`config.mk`:
```
export PLATFORM = ihp-sg13g2
export DESIGN_NAME = hilo_muldiv_ctrl
export DESIGN_NICKNAME = d
export VERILOG_FILES = /design/src/rtl/hilo_pkg.sv /design/src/rtl/muldiv_iter_core.sv /design/src/rtl/hilo_muldiv_ctrl.sv
export SDC_FILE = /design/constraint.sdc
export NUM_CORES = 1
export LEC_CHECK = 0
export ABC_AREA = 1
export BUFFER_PORTS_ARGS = -buffer_cell sg13g2_buf_2
export CORE_MARGIN = 22
export CORE_UTILIZATION = 35
export DETAILED_ROUTE_END_ITERATION = 12
export GPL_TIMING_DRIVEN = 0
export SLEW_MARGIN = 20
export SYNTH_ARGS = -nofsm -noshare
export SYNTH_HDL_FRONTEND = slang
export SYNTH_SLANG_ARGS = --single-unit
```
`constraint.sdc`:
```
create_clock -name clock -period 5.9 [get_ports clock]
set_input_delay 0.295 -clock clock [delete_from_list [all_inputs] [get_ports clock]]
set_output_delay 0.295 -clock clock [all_outputs]
set_load 0.02 [all_outputs]
```
`src/rtl/hilo_pkg.sv`:
```
`default_nettype none
// ============================================================================
// Module   : hilo_pkg
// Brief    : Shared encodings for the HI/LO multiply/divide scheduler:
//            md_op function codes, FSM state type, default operand width.
// Revision : 1.0 - initial release
// ============================================================================
package hilo_pkg;

  localparam int HILO_WIDTH = 32;

  // md_op is the instruction func[1:0] field
  localparam logic [1:0] MD_MULT  = 2'b00;
  localparam logic [1:0] MD_MULTU = 2'b01;
  localparam logic [1:0] MD_DIV   = 2'b10;
  localparam logic [1:0] MD_DIVU  = 2'b11;

  typedef enum logic [1:0] {
    IDLE = 2'd0,
    CALC = 2'd1,
    FIX  = 2'd2
  } state_t;

  function automatic logic op_is_div(input logic [1:0] op);
    return (op == MD_DIV) || (op == MD_DIVU);
  endfunction

  function automatic logic op_is_signed(input logic [1:0] op);
    return (op == MD_MULT) || (op == MD_DIV);
  endfunction

endpackage
`default_nettype wire

```
`src/rtl/muldiv_iter_core.sv`:
```
`default_nettype none
// ============================================================================
// Module   : muldiv_iter_core
// Brief    : Unsigned iterative datapath. One shift-add multiply step or one
//            restoring subtract-shift divide step per 'step' strobe on a
//            2*WIDTH accumulator. After WIDTH steps acc_hi/acc_lo hold the
//            product (upper/lower) or remainder/quotient.
// Revision : 1.0 - initial release
// ============================================================================
module muldiv_iter_core #(
  parameter int WIDTH = 32
) (
  input  logic             clock,
  input  logic             reset,
  input  logic             load,
  input  logic             step,
  input  logic             is_div,
  input  logic [WIDTH-1:0] op_a,
  input  logic [WIDTH-1:0] op_b,
  output logic [WIDTH-1:0] acc_hi,
  output logic [WIDTH-1:0] acc_lo
);

  // acc = {partial product / remainder, multiplier / quotient bits}
  logic [2*WIDTH-1:0] acc;
  logic [2*WIDTH-1:0] acc_next;
  // multiplicand or divisor, held for the whole operation
  logic [WIDTH-1:0]   operand;
  logic [WIDTH:0]     add_sum;
  logic [WIDTH:0]     rem_shift;
  logic [WIDTH:0]     trial;

  // One iteration: shift-add for multiply, trial-subtract for divide
  always_comb begin
    add_sum   = {1'b0, acc[2*WIDTH-1:WIDTH]} + (acc[0] ? {1'b0, operand} : '0);
    rem_shift = acc[2*WIDTH-1:WIDTH-1];
    trial     = rem_shift - {1'b0, operand};
    acc_next  = {add_sum, acc[WIDTH-1:1]};
    if (is_div) begin
      // borrow out (trial MSB) means the divisor did not fit: keep remainder
      if (!trial[WIDTH]) begin
        acc_next = {trial[WIDTH-1:0], acc[WIDTH-2:0], 1'b1};
      end else begin
        acc_next = {rem_shift[WIDTH-1:0], acc[WIDTH-2:0], 1'b0};
      end
    end
  end

  // Accumulator and operand registers
  always_ff @(posedge clock) begin
    if (reset) begin
      acc     <= '0;
      operand <= '0;
    end else if (load) begin
      acc     <= {{WIDTH{1'b0}}, op_a};
      operand <= op_b;
    end else if (step) begin
      acc     <= acc_next;
    end
  end

  assign acc_hi = acc[2*WIDTH-1:WIDTH];
  assign acc_lo = acc[WIDTH-1:0];

endmodule
`default_nettype wire

```
`src/rtl/hilo_muldiv_ctrl.sv`:
```
`default_nettype none
// ============================================================================
// Module   : hilo_muldiv_ctrl
// Brief    : HI/LO multiply/divide scheduler. Accepts mult/div and mt/mf
//            requests, runs the iterative core for WIDTH steps, applies sign
//            correction and owns HI/LO. Stalls requesters while busy.
// Revision : 1.0 - initial release
// ============================================================================
module hilo_muldiv_ctrl
  import hilo_pkg::*;
#(
  parameter int WIDTH = HILO_WIDTH
) (
  input  logic             clock,
  input  logic             reset,
  input  logic             md_start,
  input  logic [1:0]       md_op,
  input  logic             mthi,
  input  logic             mtlo,
  input  logic             mfhi,
  input  logic             mflo,
  input  logic             flush,
  input  logic [WIDTH-1:0] rs_data,
  input  logic [WIDTH-1:0] rt_data,
  output logic [WIDTH-1:0] hi,
  output logic [WIDTH-1:0] lo,
  output logic [WIDTH-1:0] mf_data,
  output logic             busy,
  output logic             stall,
  output logic             div_zero
);

  localparam int              CNT_W     = $clog2(WIDTH);
  localparam logic [CNT_W-1:0] LAST_STEP = CNT_W'(WIDTH - 1);

  state_t             state;
  state_t             next_state;
  logic [CNT_W-1:0]   count;
  logic               op_div;
  logic               neg_res;   // product / quotient must be negated
  logic               rs_neg;    // remainder takes the dividend sign
  logic               core_load;
  logic               core_step;
  logic               start_signed;
  logic               start_div;
  logic               start_div_zero;
  logic [WIDTH-1:0]   rs_mag;
  logic [WIDTH-1:0]   rt_mag;
  logic [WIDTH-1:0]   core_hi;
  logic [WIDTH-1:0]   core_lo;
  logic [2*WIDTH-1:0] mag_prod;
  logic [2*WIDTH-1:0] fixed_prod;

  assign start_signed   = op_is_signed(md_op);
  assign start_div      = op_is_div(md_op);
  assign start_div_zero = start_div && (rt_data == '0);
  // the core works on magnitudes; signs are re-applied in FIX
  assign rs_mag = (start_signed && rs_data[WIDTH-1]) ? -rs_data : rs_data;
  assign rt_mag = (start_signed && rt_data[WIDTH-1]) ? -rt_data : rt_data;

  assign mag_prod   = {core_hi, core_lo};
  assign fixed_prod = neg_res ? -mag_prod : mag_prod;

  muldiv_iter_core #(
    .WIDTH (WIDTH)
  ) u_core (
    .clock  (clock),
    .reset  (reset),
    .load   (core_load),
    .step   (core_step),
    .is_div (op_div),
    .op_a   (rs_mag),
    .op_b   (rt_mag),
    .acc_hi (core_hi),
    .acc_lo (core_lo)
  );

  // Next-state and core strobes
  always_comb begin
    next_state = state;
    core_load  = 1'b0;
    core_step  = 1'b0;
    case (state)
      IDLE: begin
        // divide by zero completes immediately without entering CALC
        if (md_start && !flush && !start_div_zero) begin
          next_state = CALC;
          core_load  = 1'b1;
        end
      end
      CALC: begin
        if (flush) begin
          next_state = IDLE;
        end else begin
          core_step = 1'b1;
          if (count == LAST_STEP) begin
            next_state = FIX;
          end
        end
      end
      FIX:     next_state = IDLE;
      default: next_state = IDLE;
    endcase
  end

  // State, step counter, operation flags and HI/LO ownership
  always_ff @(posedge clock) begin
    if (reset) begin
      state    <= IDLE;
      count    <= '0;
      op_div   <= 1'b0;
      neg_res  <= 1'b0;
      rs_neg   <= 1'b0;
      hi       <= '0;
      lo       <= '0;
      div_zero <= 1'b0;
    end else begin
      state    <= next_state;
      div_zero <= 1'b0;
      case (state)
        IDLE: begin
          if (md_start) begin
            // a start with flush is dropped; mt* requests lose to md_start
            if (!flush) begin
              if (start_div_zero) begin
                lo       <= '1;
                hi       <= rs_data;
                div_zero <= 1'b1;
              end else begin
                count   <= '0;
                op_div  <= start_div;
                neg_res <= start_signed && (rs_data[WIDTH-1] ^ rt_data[WIDTH-1]);
                rs_neg  <= start_signed && rs_data[WIDTH-1];
              end
            end
          end else begin
            if (mthi) hi <= rs_data;
            if (mtlo) lo <= rs_data;
          end
        end
        CALC: begin
          if (!flush) count <= count + 1'b1;
        end
        FIX: begin
          if (!flush) begin
            if (op_div) begin
              lo <= neg_res ? -core_lo : core_lo;
              hi <= rs_neg  ? -core_hi : core_hi;
            end else begin
              hi <= fixed_prod[2*WIDTH-1:WIDTH];
              lo <= fixed_prod[WIDTH-1:0];
            end
          end
        end
        default: ;
      endcase
    end
  end

  assign busy    = (state != IDLE);
  assign stall   = busy && (md_start || mthi || mtlo || mfhi || mflo);
  assign mf_data = mfhi ? hi : (mflo ? lo : '0);

endmodule
`default_nettype wire
```
==> results.ini, run 1 <==
[timing]
fin_crit_ns = 4.716
rsz0062_at_grt = no
hold_viol_final = 0
fin_skew_ns = 0.01150
worst_pin_slew_ns = 0.4009
setup_violations = 0
maxSlewHeadroom_pct = 84.01
slew_violations = 0
fmax_ghz = 0.2120
period_share_pct = 79.93
drv_fanout = 1
finalSetupTns_ns = 0
whs_ns = 0.1067

[routing]
metal4_length_mm = 8.957
drc = 0
drtAntennaViolNets = 0
wl_metal2_mm = 41.67
wl_mm = 89.69
dr_wl_metal3_mm = 38.28
via_per_inst = 6.396
routedWlPerCell_um = 32.89
dr_total_vias = 17440
drt-initial-drc-count = 1362
firstDrtPassIters = 4

[run]
maxCapViolCount = 0

[synth]
synth-xor-area-share_pct = 6.025
syn_avg_cell_area_um2 = 11.93
synth-compound-area-share_pct = 24.77
synth_cell_type_count = 37
yosysTopAreaCellShare_pct = 31.61
yosys.area.top_type = dfrbpq_1
synth_cells = 2222
synthMuxAreaShare_pct = 0
yosysSeqAreaShare_pct = 31.61
synth_comb_area_leader = simple AND/OR/NAND/NOR gates
synth.area.top_cells = dfrbpq_1 32%, a21oi_1 11%, o21ai_1 9.9%
netlist_area_um2 = 26500
yosys_warnings = 1
yosys.area_share.simple_pct = 25.72
synth-seq-cells = 171

[finish]
synthToLayoutAreaGrowth_pct = 19.13
drive_gt1_share_pct = 11.29
utilization_pct = 42.18
antenna_cells = 0
nets = 2792

[die]
start_util_pct = 35.40
die_w_um = 319.2
core_area_um2 = 74850
io_pins = 173
dieArea_um2 = 101900
die_h_um = 319.2
rows = 72
n_tap_cell = 0

[clock_network]
htreeDepth = 5
cts_hold_buf = 0
tritoncts.num_buffers = 49
cts_tree = done
cts_buffer_depth = 3
cts_resized = 0
insertion_delay_ns = 0.38
cts_setup_buffers = 0
cts_root_buf = buf_8
cts.clk_slew.worst_paths_ns = 0.03
cts_sinks = 171

[global_routing]
grt_pass1_vias = 16420
track_usage_pct = 11.20
grt_first_pass_wirelength_mm = 128.0
grt_max_degree = 17
antenna_found_initial = 0
grt_overflow = 0

[power]
total_power_uw = 3659
p_leak_uw = 2.828
p_per_area_nw_per_um2 = 115.9
peakVddDrop_uv = 4320

[setup_path]
cp-end-kind = flip-flop
arrival_ns = 4.96
startpoint_type = primary input
crit_required_ns = 6.15
crit_path_frequent_cell = nand2b_1
worstSetupPathType = primary input to flip-flop
slowest_delay_ns = 0.30
cp_max_fo = 8
cp_slowest_cell = nand3_1

[place]
place.port_buffers = 152
hpwl_mm = 74.42
gp_congestion = 0.5684

[status]
status = finished with violations
violations = max-fanout violations

[min_path]
hold_class = primary input to flip-flop

-- cell type report --
class,instances,area (um2)
clock inverter,11,59.88
clock buffer,49,1504
multi-input combinational,1627,14980
timing repair buffer,275,2272
fill,4863,43280
tie,171,1241
sequential,171,8377
inverter,230,1283
buffer,193,1856
-- placed cells by master, fill, tap and decap left out, types with 48 or more instances in the layout --
cell | synthesis | final
nor2_1 | 200 | 200
xnor2_1 | 85 | 85
a21oi_1 | 310 | 310
nand2_1 | 279 | 279
nand2b_1 | 48 | 48
inv_1 | 221 | 232
o21ai_1 | 290 | 290
dfrbpq_1 | 171 | 171
tiehi | 1 | 171
buf_2 | 27 | 179
nor3_1 | 69 | 69
buf_1 | 131 | 254
nand3_1 | 121 | 121
-- cell usage after synthesis (all sizes together) --
cell and instances:
dfrbpq 171, and3 6, a221oi 30, nor3 75
or2 4, o21ai 290, nand2b 49, nand3b 8
inv 230, nand4 5, tiehi 1, nand2 288
or3 1, and2 10, nor2b 35, xnor2 85
a21o 15, nor2 216, xor2 25, buf 193
a22oi 43, nand3 121, nor4 9, a21oi 312
-- metrics by stage --
step / setup WS (ns) / cells / cell area [um2]
final: 1.184 / 2727 / 31570
after global routing: 0.6772 / 2727 / 31570
after CTS: 1.160 / 2727 / 31570
after detailed placement: 0.7745 / 2667 / 30010
after global placement: 1.332 / 2544 / 29110
after floorplan: 2.496 / 2392 / 27730
-- kinds of logic (layout without fill, tap and decap cells) --
| group | Yosys count | count (layout) |
|---|---|---|
| xor+xnor | 110 | 110 |
| flops | 171 | 171 |
| buf+inv | 423 | 758 |
| other cells | 1 | 171 |
| compound gates | 690 | 690 |
| simple gates | 827 | 827 |
-- layer usage --
metal   track usage [%]  vias up  share of wire (%)
Metal1                -     8351                  -
Metal2            26.82     8014                 46
Metal3            17.32     1035                 43
Metal4            1.553       42                 10
Metal5           0.1974        -               0.87
-- flip-flops by register name, summed over array words and instances, names as in the netlist --
register and count:
u_core.acc 64, hi 32, lo 32, u_core.operand 32
count 5, state 2, div_zero 1, neg_res 1
op_div 1, rs_neg 1
-- critical path, delay by kind of cell --
family / cells / cell delay [ns]
AOI/OAI and AO/OA: 2 / 0.18
and+or+nand+nor: 27 / 3.17
buffers and inverters: 12 / 1.29
-- worst paths after layout --
check / from / end / slack (ns) / depth (start not counted)
worst max-delay path: rt_data[0] / hi[19] / 1.18 / 41
worst min register to register: count[4] / count[4] / 0.29 / 2
worst min-delay path: rt_data[0] / u_core.operand[0] / 0.11 / 3
worst max register to register: u_core.acc[0] / hi[25] / 1.61 / 40
-- where the power goes --
group	internal [uW]	switching, uW
combinational	236	476
sequential	1670	37.3
clock	811	429
total	2710	943
Power figures use the tool's default switching activity.
==> run 2: changes to the inputs <==
--- a/config.mk
+++ b/config.mk
@@ -5,7 +5,7 @@
 export SDC_FILE = /design/constraint.sdc
 export NUM_CORES = 1
 export LEC_CHECK = 0
-export ABC_AREA = 1
+export ABC_AREA = 0
 export BUFFER_PORTS_ARGS = -buffer_cell sg13g2_buf_2
 export CORE_MARGIN = 22
 export CORE_UTILIZATION = 35
==> constraint.sdc (replaced) <==
create_clock -name clock -period 4.5 [get_ports clock]
set_input_delay 0.225 -clock clock [delete_from_list [all_inputs] [get_ports clock]]
set_output_delay 0.225 -clock clock [all_outputs]
set_load 0.02 [all_outputs]
==> results.ini, run 2 <==
[finish]
fin_area_um2 = 36960  ; was 31570 um2
top_register = u_core.acc  ; unchanged
drive_gt1_share_pct = 9.012  ; was 11.29%
synthToLayoutAreaGrowth_pct = 19.48  ; was 19.13%
antenna_cells = 0  ; unchanged
most-common-layout-cells = 437 x buf_1, 305 x nand2_1, 298 x o21ai_1  ; was 310 x a21oi_1, 290 x o21ai_1, 279 x nand2_1
utilization_pct = 42.19  ; was 42.18%
largest_reg_flops = 64  ; unchanged
mostFrequentLayoutCell = buf_1  ; was a21oi_1
nets = 3194  ; was 2792

[synth]
synthTopCellsByCount = 305 x nand2_1, 298 x o21ai_1, 265 x buf_1  ; was 310 x a21oi_1, 290 x o21ai_1, 279 x nand2_1
netlist_area_um2 = 30940  ; was 26500 um2
yosysSeqAreaShare_pct = 27.08  ; was 31.61%
yosysMostFrequentCell = nand2_1  ; was a21oi_1
synth.area.top_cells = dfrbpq_1 27%, o21ai_1 8.7%, xnor2_1 7.6%  ; was dfrbpq_1 32%, a21oi_1 11%, o21ai_1 9.9%
synth_cells = 2588  ; was 2222
synth_cell_type_count = 36  ; was 37
yosys.area.top_type = dfrbpq_1  ; unchanged
yosysTopAreaCellShare_pct = 27.08  ; was 31.61%
synth_flop_cell = dfrbpq_1  ; unchanged
yosys_warnings = 1  ; unchanged
syn_avg_cell_area_um2 = 11.95  ; was 11.93 um2
synth-seq-cells = 171  ; unchanged

[die]
n_tap_cell = 0  ; unchanged
dieArea_um2 = 116500  ; was 101900 um2
io_pins = 173  ; unchanged
start_util_pct = 35.32  ; was 35.40%
die_h_um = 341.3  ; was 319.2 um
rows = 78  ; was 72
die_w_um = 341.3  ; was 319.2 um
core_area_um2 = 87600  ; was 74850 um2

[min_path]
hold_class = primary input to flip-flop  ; unchanged
min_from = rt_data[0]  ; unchanged
whs_endpoint = u_core.operand[0]  ; unchanged
holdPathStages = 3  ; unchanged

[routing]
wl_mm = 109.0  ; was 89.69 mm
via_per_inst = 6.529  ; was 6.396
dr_total_vias = 20430  ; was 17.44k
drt-initial-drc-count = 1773  ; was 1362
drc = 0  ; unchanged
routedWlPerCell_um = 34.84  ; was 32.89 um
drtAntennaViolNets = 0  ; unchanged
firstDrtPassIters = 5  ; was 4

[timing]
maxSlewHeadroom_pct = 76.05  ; was 84.01%
rsz0062_at_grt = no  ; unchanged
worst_pin_slew_ns = 0.6005  ; was 0.4009 ns
setup_violations = 0  ; unchanged
setup_ws_ns = 0.2171  ; was 1.184 ns
fmax_ghz = 0.2335
fin_crit_ns = 4.283
slew_violations = 0  ; unchanged
fin_skew_ns = 0.01972  ; was 0.01150 ns
hold_viol_final = 0  ; unchanged
drv_fanout = 1  ; unchanged
finalSetupTns_ns = 0  ; unchanged
period_share_pct = 95.18

[clock_network]
cts_hold_buf = 0  ; unchanged
tritoncts.num_buffers = 49  ; unchanged
insertion_delay_ns = 0.32  ; was 0.38 ns
cts_root_buf = buf_16  ; was buf_8
cts_buffer_depth = 3  ; unchanged
cts.clk_slew.worst_paths_ns = 0.02  ; was 0.03 ns
htreeDepth = 5  ; unchanged
cts_tree = done  ; unchanged
cts_sinks = 171  ; unchanged

[place]
place.port_buffers = 134  ; was 152
gp_congestion = 0.5369  ; was 0.5684
hpwl_mm = 90.39  ; was 74.42 mm
dpl-instance-area_um2 = 34670  ; was 30010 um2
dp_worst_setup_slack_ns = -0.2496  ; was 0.7745 ns

[power]
p_per_area_nw_per_um2 = 143.3  ; was 115.9 nW/um2
p_leak_uw = 3.305  ; was 2.828 uW
total_power_uw = 5295  ; was 3659 uW
peakVddDrop_uv = 4849  ; was 4320 uV

[setup_path]
cp_num_buf_inv = 18  ; was 12
rrSetupSlack_ns = 0.22  ; was 1.61 ns
rr_worst_depth = 23  ; was 40
cp-startpoint = u_core.acc[0]  ; was rt_data[0]
arrival_ns = 4.46  ; was 4.96 ns
worstSetupPathType = flip-flop to flip-flop  ; was primary input to flip-flop
cp_max_fo = 8  ; unchanged
timing.rr.end = u_core.acc[48]  ; was hi[25]
startpoint_type = flip-flop  ; was primary input
reg2reg_from = u_core.acc[0]  ; unchanged
cp_slowest_cell = buf_1  ; was nand3_1
cp-end-kind = flip-flop  ; unchanged
critPathTopFamily = buffers and inverters  ; was simple AND/OR/NAND/NOR gates
slowest_delay_ns = 0.26  ; was 0.30 ns
crit_required_ns = 4.67  ; was 6.15 ns
path_cells = buf_8 -> buf_2 -> buf_2 -> buf_2 -> buf_2 -> buf_2 -> buf_4 -> buf_1 -> buf_2 -> buf_1 -> buf_1 -> buf_1 -> buf_1 -> buf_2 -> buf_1 -> buf_1 -> buf_1 -> buf_2 -> nand3b_1 -> xnor2_1 -> a21oi_1 -> o21ai_1 -> nand2_1

[global_routing]
antenna_found_initial = 0  ; unchanged
grt_overflow = 0  ; unchanged
grt_max_degree = 17  ; unchanged
grt_pass1_vias = 19210  ; was 16.42k
track_usage_pct = 12.04  ; was 11.20%
grt_first_pass_wirelength_mm = 155.0  ; was 128.0 mm

[run]
maxCapViolCount = 0  ; unchanged

[status]
violations = max-fanout violations  ; unchanged
status = finished with violations  ; unchanged

-- run 2: cell count changes after synthesis, moves of 40 or more --
cell,delta
buf_1,+134
inv_1,-98
a21oi_1,-80
xnor2_1,+76
nor2_1,+60
nor3_1,+44
and2_1,+41
nand3_1,-40
-- run 2: area by class of cell --
| type | instances | area [um2] |
|---|---|---|
| Sequential cell | 171 | 8377 |
| Inverter | 123 | 669.5 |
| Fill cell | 5714 | 50640 |
| Multi-Input combinational cell | 1946 | 18980 |
| Timing Repair Buffer | 311 | 2509 |
| Tie cell | 171 | 1241 |
| Clock inverter | 11 | 59.88 |
| Buffer | 347 | 2907 |
| Clock buffer | 49 | 2223 |
-- run 2: stage by stage --
step	std cells	hold WS, ns
floorplan	2758	0.2800
global placement	2892	0.3045
detailed placement	3069	0.3065
CTS	3129	0.09621
global route	3129	0.06777
finish	3129	0.1443
-- run 2: worst register-to-register path, stage delays in order, from the launching register on --
cell and delay [ns]:
dfrbpq_1 0.22, buf_8 0.10, buf_2 0.17, buf_2 0.16, buf_2 0.18, buf_2 0.15, buf_2 0.17, buf_4 0.16
buf_1 0.21, buf_2 0.18, buf_1 0.23, buf_1 0.19, buf_1 0.24, buf_1 0.18, buf_2 0.20, buf_1 0.17
buf_1 0.26, buf_1 0.25, buf_2 0.26, nand3b_1 0.14, xnor2_1 0.11, a21oi_1 0.10, o21ai_1 0.06, nand2_1 0.08
-- run 2: what timing repair did --
| action | 4_1_cts | 5_1_grt |
|---|---|---|
| setup buffers | 0 | 0 |
| gates resized for setup | 3 | 2 |
| endpoints found under the setup margin | 6 | 6 |
| endpoints found under the hold margin | 0 | 0 |
-- run 2: cells by family after synthesis --
| kind of cell | share of synthesized area, % |
|---|---|
| buffers and inverters | 11.56 |
| flip-flops | 27.08 |
| multiplexers | 1.114 |
| XOR/XNOR | 10.32 |
| AO/OA/AOI/OAI | 21.42 |
| other | 0.02346 |
| AND/OR/NAND/NOR | 28.48 |
-- run 2: layer usage --
metal / routed length, um / GRT usage [%] / share of wire (%) / vias up
Metal3: 49270 / 19.66 / 45 / 1127
Metal4: 9708 / 1.208 / 8.9 / 40
Metal1: - / - / - / 9706
Metal5: 394 / 0.04101 / 0.36 / -
Metal2: 49630 / 28.20 / 46 / 9557
-- run 2: how the worst max path moves through the flow --
stage | end | cells after the start | slack (ns)
after detailed placement | u_core.acc[48] | 23 | -0.25
final | u_core.acc[48] | 23 | 0.22
after global routing | u_core.acc[48] | 23 | 0.06
after floorplan | u_core.acc[30] | 19 | 1.94
after CTS | u_core.acc[48] | 23 | 0.12
after global placement | u_core.operand[30] | 13 | 1.09
-- run 2: report_power, final --
group | internal, uW | switching [uW]
combinational | 297 | 566
clock | 1580 | 655
sequential | 2160 | 32.3
==> run 3: changes to the inputs <==
--- a/config.mk
+++ b/config.mk
@@ -5,7 +5,7 @@
 export SDC_FILE = /design/constraint.sdc
 export NUM_CORES = 1
 export LEC_CHECK = 0
-export ABC_AREA = 0
+export ABC_AREA = 1
 export BUFFER_PORTS_ARGS = -buffer_cell sg13g2_buf_2
 export CORE_MARGIN = 22
 export CORE_UTILIZATION = 35
==> results.ini, run 3 (synthesis gave the netlist of run 1 again) <==
[status]
status = finished with violations  ; unchanged
violations = max-fanout violations  ; unchanged

[setup_path]
worstSetupPathType = flip-flop to flip-flop  ; unchanged
crit_required_ns = 4.76  ; was 4.67 ns
cp_slowest_cell = dfrbpq_1  ; was buf_1
rrSetupSlack_ns = 0.17  ; was 0.22 ns
cp-end-kind = flip-flop  ; unchanged
crit_path_frequent_cell = buf_1
startpoint_type = flip-flop  ; unchanged
timing.rr.end = lo[27]  ; was u_core.acc[48]
arrival_ns = 4.59  ; was 4.46 ns
cp_max_fo = 5  ; was 8
cp-startpoint = u_core.acc[0]  ; unchanged
rr_worst_depth = 47  ; was 23
reg2reg_from = u_core.acc[0]  ; unchanged
slowest_delay_ns = 0.20  ; was 0.26 ns

[routing]
firstDrtPassIters = 5  ; unchanged
dr_total_vias = 17760  ; was 20.43k
wl_mm = 90.41  ; was 109.0 mm
via_per_inst = 6.441  ; was 6.529
wl_metal2_mm = 42.12  ; was 49.63 mm
drc = 0  ; unchanged
drtAntennaViolNets = 0  ; unchanged
drt-initial-drc-count = 1568  ; was 1773
routedWlPerCell_um = 32.78  ; was 34.84 um
dr_wl_metal3_mm = 38.30  ; was 49.27 mm
metal4_length_mm = 9.156  ; was 9.708 mm

[power]
p_leak_uw = 2.813  ; was 3.305 uW
power.share.sequential_pct = 46.4  ; was 41.3%
pwr-share-comb_pct = 19.7  ; was 16.3%
clkPwrFrac_pct = 33.8  ; was 42.4%
p_int_uw = 3568  ; was 4038 uW
peakVddDrop_uv = 5673  ; was 4849 uV
switching_share_pct = 25.80  ; was 23.68%
power_switching_uw = 1241  ; was 1254 uW
p_per_area_nw_per_um2 = 150.9  ; was 143.3 nW/um2
total_power_uw = 4813  ; was 5295 uW

[global_routing]
grt_max_degree = 17  ; unchanged
grt_overflow = 0  ; unchanged
grt_first_pass_wirelength_mm = 128.1  ; was 155.0 mm
grt_pass1_vias = 16440  ; was 19.21k
track_usage_pct = 11.20  ; was 12.04%
antenna_found_initial = 0  ; unchanged

[finish]
ff_latch_area_um2 = 8377  ; unchanged
largest_reg_flops = 64  ; unchanged
most-common-layout-cells = 310 x a21oi_1, 290 x o21ai_1, 279 x nand2_1  ; was 437 x buf_1, 305 x nand2_1, 298 x o21ai_1
antenna_cells = 0  ; unchanged
drive_gt1_share_pct = 11.97  ; was 9.012%
multi_input_area_um2 = 15010  ; was 18980 um2
fin_area_um2 = 31880  ; was 36960 um2
synthToLayoutAreaGrowth_pct = 20.31  ; was 19.48%
fin_cells = 2758  ; was 3129
mostFrequentLayoutCell = a21oi_1  ; was buf_1
nets = 2823  ; was 3194
top_register = u_core.acc  ; unchanged
utilization_pct = 42.60  ; was 42.19%
n_fill_cell = 4842  ; was 5714

[die]
dieArea_um2 = 101900  ; was 116500 um2
n_tap_cell = 0  ; unchanged
die_h_um = 319.2  ; was 341.3 um
start_util_pct = 35.40  ; was 35.32%
core_area_um2 = 74850  ; was 87600 um2
rows = 72  ; was 78
die_w_um = 319.2  ; was 341.3 um
io_pins = 173  ; unchanged

[clock_network]
cts_tree = done  ; unchanged
tritoncts.num_buffers = 49  ; unchanged
cts.clk_slew.worst_paths_ns = 0.03  ; was 0.02 ns
cts_buffer_depth = 3  ; unchanged
cts_sinks = 171  ; unchanged
htreeDepth = 5  ; unchanged
insertion_delay_ns = 0.38  ; was 0.32 ns
cts_root_buf = buf_8  ; was buf_16

[min_path]
holdPathStages = 3  ; unchanged
hold_class = primary input to flip-flop  ; unchanged
min_from = md_op[1]  ; was rt_data[0]
whs_endpoint = op_div  ; was u_core.operand[0]

[timing]
maxSlewHeadroom_pct = 84.07  ; was 76.05%
worst_pin_slew_ns = 0.3995  ; was 0.6005 ns
finalSetupTns_ns = 0  ; unchanged
setup_violations = 0  ; unchanged
hold_viol_final = 0  ; unchanged
period_share_pct = 96.18  ; was 95.18%
fin_crit_ns = 4.328  ; was 4.283 ns
fmax_ghz = 0.2310  ; was 0.2335 GHz
fin_skew_ns = 0.01174  ; was 0.01972 ns
drv_fanout = 1  ; unchanged
slew_violations = 0  ; unchanged

[run]
maxCapViolCount = 0  ; unchanged

[place]
gp_congestion = 0.5684  ; was 0.5369
hpwl_mm = 74.42  ; was 90.39 mm
place.port_buffers = 152  ; was 134
dp_cells = 2667  ; was 3069
dpl-instance-area_um2 = 30010  ; was 34670 um2

## run 3: cell types whose count changed in the layout (fill, tap and decap cells not counted), moves of 31 or more
cell,change
xnor2_1,-76
buf_1,-170
nor3_1,-46
and2_1,-41
buf_8,+40
nand3_1,+40
xor2_1,-34
buf_16,-31
a21oi_1,+80
nor2_1,-62
inv_1,+98
a221oi_1,-36
## run 3: worst max path at each step
stage | slack [ns] | cells past startpoint | end
after floorplan | 1.11 | 40 | hi[25]
after global placement | 0.002 | 38 | u_core.acc[58]
after detailed placement | -0.56 | 41 | hi[19]
after CTS | 0.04 | 42 | hi[10]
after global routing | -0.08 | 47 | lo[27]
final | 0.17 | 47 | lo[27]
## run 3: layout make-up
cell class / instances / area share (%)
plain buffers: 193 / 5.861
flip-flops and latches: 171 / 26.27
tie cells: 171 / 3.892
clock inverters: 11 / 0.1878
clock buffers: 49 / 4.717
inverters: 230 / 4.023
repair buffers: 306 / 7.984
multi-input cells: 1627 / 47.06
## run 3: worst max-delay path: cells and delay by family, from the launching register on
kind / cells / cell delay (ns)
xor+xnor: 1 / 0.12
simple gates: 22 / 1.99
flops: 1 / 0.20
compound gates: 3 / 0.35
buf+inv: 21 / 1.51
## run 3: power by group through the flow
stage / combinational [uW] / sequential [uW] / clock [uW]
floorplan: 545 / 2260 / 0
global placement: 854 / 2250 / 0
detailed placement: 910 / 2250 / 0
CTS: 914 / 2230 / 1630
global route: 1030 / 2240 / 1700
finish: 950 / 2230 / 1630
## run 3: layer usage
layer / GRT usage [%] / up-vias / part of all wire [%]
Metal1: - / 8413 / -
Metal2: 26.82 / 8159 / 47
Metal3: 17.32 / 1126 / 42
Metal4: 1.553 / 65 / 10
Metal5: 0.1974 / - / 0.91
## run 3: timing repair
action / in CTS / in global routing
gates resized for setup: 1 / 23
pin swaps: 1 / 5
endpoints found under the setup margin: 32 / 111
hold buffers: 1 / 0
setup buffers: 1 / 29
endpoints found under the hold margin: 1 / 0
## run 3: per-stage QoR
step	worst slack [ns]	hold slack (ns)
after detailed placement	-0.5555	0.2807
after global routing	-0.07596	0.03931
after global placement	0.002431	0.2748
after CTS	0.03689	0.05020
final	0.1717	0.07443
after floorplan	1.113	0.2623
